[src/rtl/cpu_types_pkg.sv]
// rtl/cpu_types_pkg.sv - shared CPU types: words, I-cache address decode, frame and FSM state
package cpu_types_pkg;

    typedef logic [31:0] word_t;

    localparam int ICACHE_SETS = 16;
    localparam int IIDX_W      = $clog2(ICACHE_SETS);
    localparam int ITAG_W      = 30 - IIDX_W;

    // Fetch address split for the default 16-frame instruction cache
    typedef struct packed {
        logic [ITAG_W-1:0] tag;
        logic [IIDX_W-1:0] idx;
        logic [1:0]        bytoff;
    } icachef_t;

    typedef enum logic {
        IDLE  = 1'b0,
        FETCH = 1'b1
    } icache_state_t;

    typedef struct packed {
        logic              valid;
        logic [ITAG_W-1:0] tag;
        word_t             data;
    } icache_frame_t;

endpackage

[src/rtl/icache_direct.sv]
// rtl/icache_direct.sv - direct-mapped one-word-block instruction cache with miss fill FSM
module icache_direct
    import cpu_types_pkg::*;
#(
    parameter int SETS  = 16,
    parameter int CNT_W = 32
) (
    input  logic             CLK,
    input  logic             RST,
    input  logic             imemREN,
    input  logic [31:0]      imemaddr,
    output logic [31:0]      imemload,
    output logic             ihit,
    output logic             iREN,
    output logic [31:0]      iaddr,
    input  logic [31:0]      iload,
    input  logic             iwait,
    output logic [CNT_W-1:0] hit_count,
    output logic [CNT_W-1:0] miss_count
);

    localparam int IW = $clog2(SETS);
    localparam int TW = 30 - IW;

    // Same layout as icache_frame_t, but sized from this instance's SETS
    typedef struct packed {
        logic          valid;
        logic [TW-1:0] tag;
        word_t         data;
    } frame_t;

    frame_t        frames [SETS];
    icache_state_t state;
    icache_state_t next_state;
    logic [29:0]   miss_addr;   // {tag, idx} of the word being filled

    logic [IW-1:0] idx;
    logic [TW-1:0] tag;
    logic          hit;
    logic          miss_start;
    logic          fill_done;
    logic          unused_bytoff;

    assign idx           = imemaddr[2 +: IW];
    assign tag           = imemaddr[31 -: TW];
    assign unused_bytoff = ^imemaddr[1:0];

    // Lookup only depends on stored frames and the fetch address, never on iload/iwait
    assign hit = imemREN && frames[idx].valid && (frames[idx].tag == tag);

    // Frame storage: fill overwrites the missed frame unconditionally
    always_ff @(posedge CLK or posedge RST) begin
        if (RST) begin
            for (int i = 0; i < SETS; i++) begin
                frames[i] <= '0;
            end
        end else if (fill_done) begin
            frames[miss_addr[IW-1:0]] <= {1'b1, miss_addr[29 -: TW], iload};
        end
    end

    // FSM state and latched miss address
    always_ff @(posedge CLK or posedge RST) begin
        if (RST) begin
            state     <= IDLE;
            miss_addr <= '0;
        end else begin
            state <= next_state;
            if (miss_start) begin
                miss_addr <= imemaddr[31:2];
            end
        end
    end

    // Next-state and outputs; FETCH holds the request until memory drops iwait
    always_comb begin
        next_state = state;
        ihit       = 1'b0;
        imemload   = '0;
        iREN       = 1'b0;
        iaddr      = '0;
        miss_start = 1'b0;
        fill_done  = 1'b0;
        case (state)
            IDLE: begin
                ihit = hit;
                if (hit) begin
                    imemload = frames[idx].data;
                end
                if (imemREN && !hit) begin
                    miss_start = 1'b1;
                    next_state = FETCH;
                end
            end
            FETCH: begin
                iREN  = 1'b1;
                iaddr = {miss_addr, 2'b00};
                if (!iwait) begin
                    fill_done  = 1'b1;
                    next_state = IDLE;
                end
            end
            default: next_state = IDLE;
        endcase
    end

    // Bring-up counters, wrapping
    always_ff @(posedge CLK or posedge RST) begin
        if (RST) begin
            hit_count  <= '0;
            miss_count <= '0;
        end else begin
            if (ihit) begin
                hit_count <= hit_count + CNT_W'(1);
            end
            if (miss_start) begin
                miss_count <= miss_count + CNT_W'(1);
            end
        end
    end

endmodule

[config.mk]
export PLATFORM = asap7
export DESIGN_NAME = icache_direct
export DESIGN_NICKNAME = d
export VERILOG_FILES = /design/src/rtl/cpu_types_pkg.sv /design/src/rtl/icache_direct.sv
export SDC_FILE = /design/constraint.sdc
export NUM_CORES = 2
export LEC_CHECK = 0
export BUFFER_PORTS_ARGS = -buffer_cell BUFx2_ASAP7_75t_R
export CAP_MARGIN = 20
export CORE_MARGIN = 1
export CORE_UTILIZATION = 63
export CORNER = TC
export DETAILED_ROUTE_END_ITERATION = 7
export GPL_TIMING_DRIVEN = 0
export HOLD_SLACK_MARGIN = 2.0
export PLACE_DENSITY = 0.83
export SKIP_LAST_GASP = 1
export SLEW_MARGIN = 20
export SYNTH_ARGS = -nofsm -noshare
export SYNTH_HDL_FRONTEND = slang
export SYNTH_SLANG_ARGS = --single-unit
[constraint.sdc]
# times in ps, capacitances in fF
create_clock -name CLK -period 3670 [get_ports CLK]
set_input_delay 183.5 -clock CLK [delete_from_list [all_inputs] [get_ports CLK]]
set_output_delay 183.5 -clock CLK [all_outputs]
set_load 1 [all_outputs]
## Word level (Yosys, flattened, before mapping)

Index checks and enable logic that the tools add are counted.

- Input port bits: 68
- Logic and storage cells: 83
- Bits in registers: 1039
- Output and inout port bits: 130

- Bitwise logic cells: 3
- Reduce and logical (&&, ||, !) cells: 5
- $add $sub $neg: 2
- Mux-type cells: 17
- $lt $le $gt $ge: 3
- Equal/unequal tests: 1

Operators with widths:

| cell | number |
|---|---|
| $bwmux W944 | 1 |
| $bmux W59 S4 | 1 |
| $demux W59 S4 | 1 |
| $mux W59 | 3 |
| $mux W32 | 3 |
| $add A32 B1 Y32 const B | 2 |
| $eq A26 B26 Y1 | 1 |
| $ge A5 B5 Y1 const B | 2 |
| $not A4 Y5 | 2 |
| $mux W1 | 7 |
| $lt A5 B1 Y1 const B | 1 |
| $logic_and A1 B1 Y1 | 4 |
| $pmux W1 S2 | 1 |
| $logic_not A1 Y1 | 1 |
| $not A1 Y1 | 1 |

## Logic depth before layout (Yosys ltp)

- Depth after elaboration: 10
- Mapped depth: 15
- Depth with buffers taken out: 10

## Worst setup path after synthesis

Ideal clock, no wire load.

- Kind: input to output
- Start point: input port imemaddr[2]
- End point: output port imemload[10]
- Data arrival time: 580.3 ps
- Slack: 2906.2 ps
- Data required time: 3486.5 ps
- Cell stages on the path: 14
- Path buffers: 4
- Cell sequence: BUFx6f > BUFx12f > BUFx3 > NAND2x1 > OA211x2 > OA33x2 > NAND2x1 > XNOR2x2 > AOI211x1 > AND4x1 > AND5x2 > AND2x2 > BUFx2 > OA21x2

- Word-level cells in the longest chain between the ends: 8
- Elaborated cells between the ends (all ways): 9
- Classes of those cells: eq/ne: 1; mux: 5; bitwise: 1; reduce/logical: 2

Ends and longest elaborated chain:

| what | RTL line | source |
|---|---|---|
| start, declared | icache_direct.sv:11 | `input logic [31:0] imemaddr,` |
| $not A4 Y5 (not written as such) * | icache_direct.sv:49, icache_direct.sv:88 |  |
| $bmux W59 S4 * | icache_direct.sv:49, icache_direct.sv:88 |  |
| $mux W59 (not written as such) * (2 in series) | icache_direct.sv:88 | `imemload = frames[idx].data;` |
| $eq A26 B26 Y1 or $logic_and A1 B1 Y1 (tied branches) | icache_direct.sv:49 | `assign hit = imemREN && frames[idx].valid && (frames[idx].tag == tag);` |
| $logic_and A1 B1 Y1 | icache_direct.sv:49 |  |
| $mux W32 * | icache_direct.sv:87 | `if (hit) begin` |
| $mux W32 * | icache_direct.sv:84 | `case (state)` |
| end, declared | icache_direct.sv:12 | `output logic [31:0] imemload,` |

Mark *: on every way between the ends. The rest lies on a longest branch, timed or not. The select of a mux whose other input is x is not followed.

## Worst setup path after layout

- Start point: input port imemaddr[3]
- End point: output port imemload[2]

Same word-level chain as after synthesis.

==> results.cfg <==
[finish]
final_nets = 7114
utilization_pct = 71.66
synthToLayoutAreaGrowth_pct = 12.70
drive_above_1_share_pct = 34.17
n_fill_cell = 6490
multiInputGateArea_sq_um = 354.9
seqCellArea_sq_um = 393.9
num_antenna_cells = 0
final_cell_mix = DFFASRHQNx1, TIEHIx1, OA21x2, NAND2x1, BUFx2

[floorplan]
die_h_um = 37.91
core_sq_um = 1278
rows = 132
die_width_um = 37.91
die-area_sq_um = 1437
io_pins = 198
start_util_pct = 63.58

[outcome]
outcome = finished clean

[global_routing]
globalRouteOverflowTotal = 0
grt_usage_pct = 20.63
grt_max_degree = 50
grt_pass1_vias = 54702
grt_pass1_wl_mm = 35.55

[pwr]
cellPowerDensity_nw_per_um2 = 1531
p_leak_nw = 661.1
vdd_drop_max_v = 0.0007048
power_mw = 1.402

[synth]
ys_ff_latch = 1039
avgSynthCellArea_sq_um = 0.1417
yosys.area.top_type_share_pct = 48.47
yosysUniqueCellTypes = 45
synthArstFlopShare_pct = 100.0
ys_seq_area_share_pct = 48.47
synth_cells = 5733
yosysWarningCount = 1
ys_top_cells_by_area = DFFASRHQNx1, OA21x2, NAND2x1, OA211x2, AO21x1
synthFlopType = DFFASRHQNx1
synth_top_area_cell = DFFASRHQNx1
synthesis.area_sq_um = 812.5

[detailed_routing]
wl_per_cell_um = 3.422
drc = 0
ant_nets = 0
drt_iter0_markers = 2009
routed_wl_mm = 25.40
num_vias = 64494
dr.pass1.iters = 5
via_per_inst = 8.688

[worst_setup_path]
r2r_start = miss_count[0]
crit_type = primary input to primary output
path_max_fanout = 10
crit_required_ps = 3487
worst_setup_path_end_kind = primary output
cp.arrival_ps = 779
cp-start-kind = primary input
critPathLaunch = imemaddr[3]

[timing]
slew_violations = 0
rsz0062_at_grt = no
finalCritPeriodShare_pct = 26.23
finalClockSkew_ps = 13.87
hold_viol_final = 0
worst_slew_pin_slew_ps = 163.3
layout_min_cycle_time_ps = 962.8
relSlewSlack_pct = 48.98
max_freq_ghz = 1.039
setup_violations = 0

[clock_tree]
tritoncts = built
cts_root_buf = BUFx8
clockBufferDepth = 3
numClockSinks = 1039
cts.repair.resized = 0
cts_made_buffers = 55
insertion_delay_ps = 116
cts_setup_buffers = 0
htree_levels = 2
clk_pin_slew_worst_paths_ps = 18
cts_hold_buf = 0

[placement]
dp_hpwl_mm = 18.69
io_buffers = 192
gp_congestion = 0.6922

[hold_path]
hold_path_class = register to register
min-delay-start = frames[884]

[job]
cap_violations = 0
area by class of cell:
type                            count  share of cell area, %
Clock buffer                       85                  2.428
Buffer                            516                  4.283
Timing Repair Buffer              217                  2.646
Tap cell                          331                  1.054
Clock inverter                     18                 0.1688
Tie cell                         1041                  4.973
Sequential cell                  1039                  43.01
Inverter                          558                  2.675
Multi-Input combinational cell   3618                  38.76
worst paths after layout:
check / to / slack (ps) / cells after the start
min reg2reg: frames[884] / 58 / 1
max reg2reg: miss_count[31] / 3141 / 10
max: imemload[2] / 2707 / 15
min in group asynchronous: frames[133] / 86 / 2
max in group asynchronous: frames[926] / 3183 / 9
min: frames[884] / 58 / 1
cells in the mapped netlist (45+ instances only):
library cell,n
AND2x2,45
AND3x1,103
AO21x1,518
BUFx2,476
DFFASRHQNx1,1039
INVx1,556
NAND2x1,968
NOR2x1,77
OA211x2,422
OA21x2,1013
OR3x1,222
XNOR2x2,68
sequential cells by signal, indices dropped and copies added, names as in the netlist:
register    count
miss_count     32
frames        944
miss_addr      30
hit_count      32
state           1
routing by layer:
layer / wire [um] / track usage, % / vias up
M1: - / - / 20765
M2: 6501 / 45.25 / 34858
M3: 12260 / 41.99 / 7957
M4: 5036 / 7.330 / 854
M5: 1518 / 7.321 / 50
M6: 47 / 0.07300 / 10
M7: 33 / 0.2159 / -
where the power goes:
part	internal [mW]	total, mW	switching [mW]
Combinational	0.295	0.528	0.233
Sequential	0.536	0.623	0.0873
Clock	0.129	0.251	0.122
Total	0.959	1.40	0.442
kinds of logic after synthesis:
logic type,after synthesis,synth area share (%)
and+or+nand+nor,1523,16.70
other,2,0.01077
AOI/OAI and AO/OA,2021,25.52
DFF,1039,48.47
buffers and inverters,1074,7.836
xor gates and xnor gates,74,1.464
critical path, stage by stage:
cell	delay, ps
BUFx2	22
BUFx4f	32
NOR2x1	51
BUFx2	63
OA211x2	54
AOI21x1	19
AO21x1	30
AND3x1	27
AND4x1	30
AND4x1	35
AND5x2	56
AND2x2	51
BUFx2	45
OA21x2	33
BUFx2	21
stage by stage:
stage          setup slack, ps  TNS [ps]  cells  hold WS, ps  instance area (sq um)
4_1_cts                   2732         0   7423        57.80                  915.7
5_1_grt                   2715         0   7423        59.10                  915.7
3_3_place_gp            -387.4   -208953   7295        57.72                  881.6
6_report                  2707         0   7423        57.66                  915.7
2_1_floorplan            566.1         0   6772        56.11                  858.0
3_5_place_dp              2733         0   7320        58.03                  891.9
(Power assumes the default switching activity.)
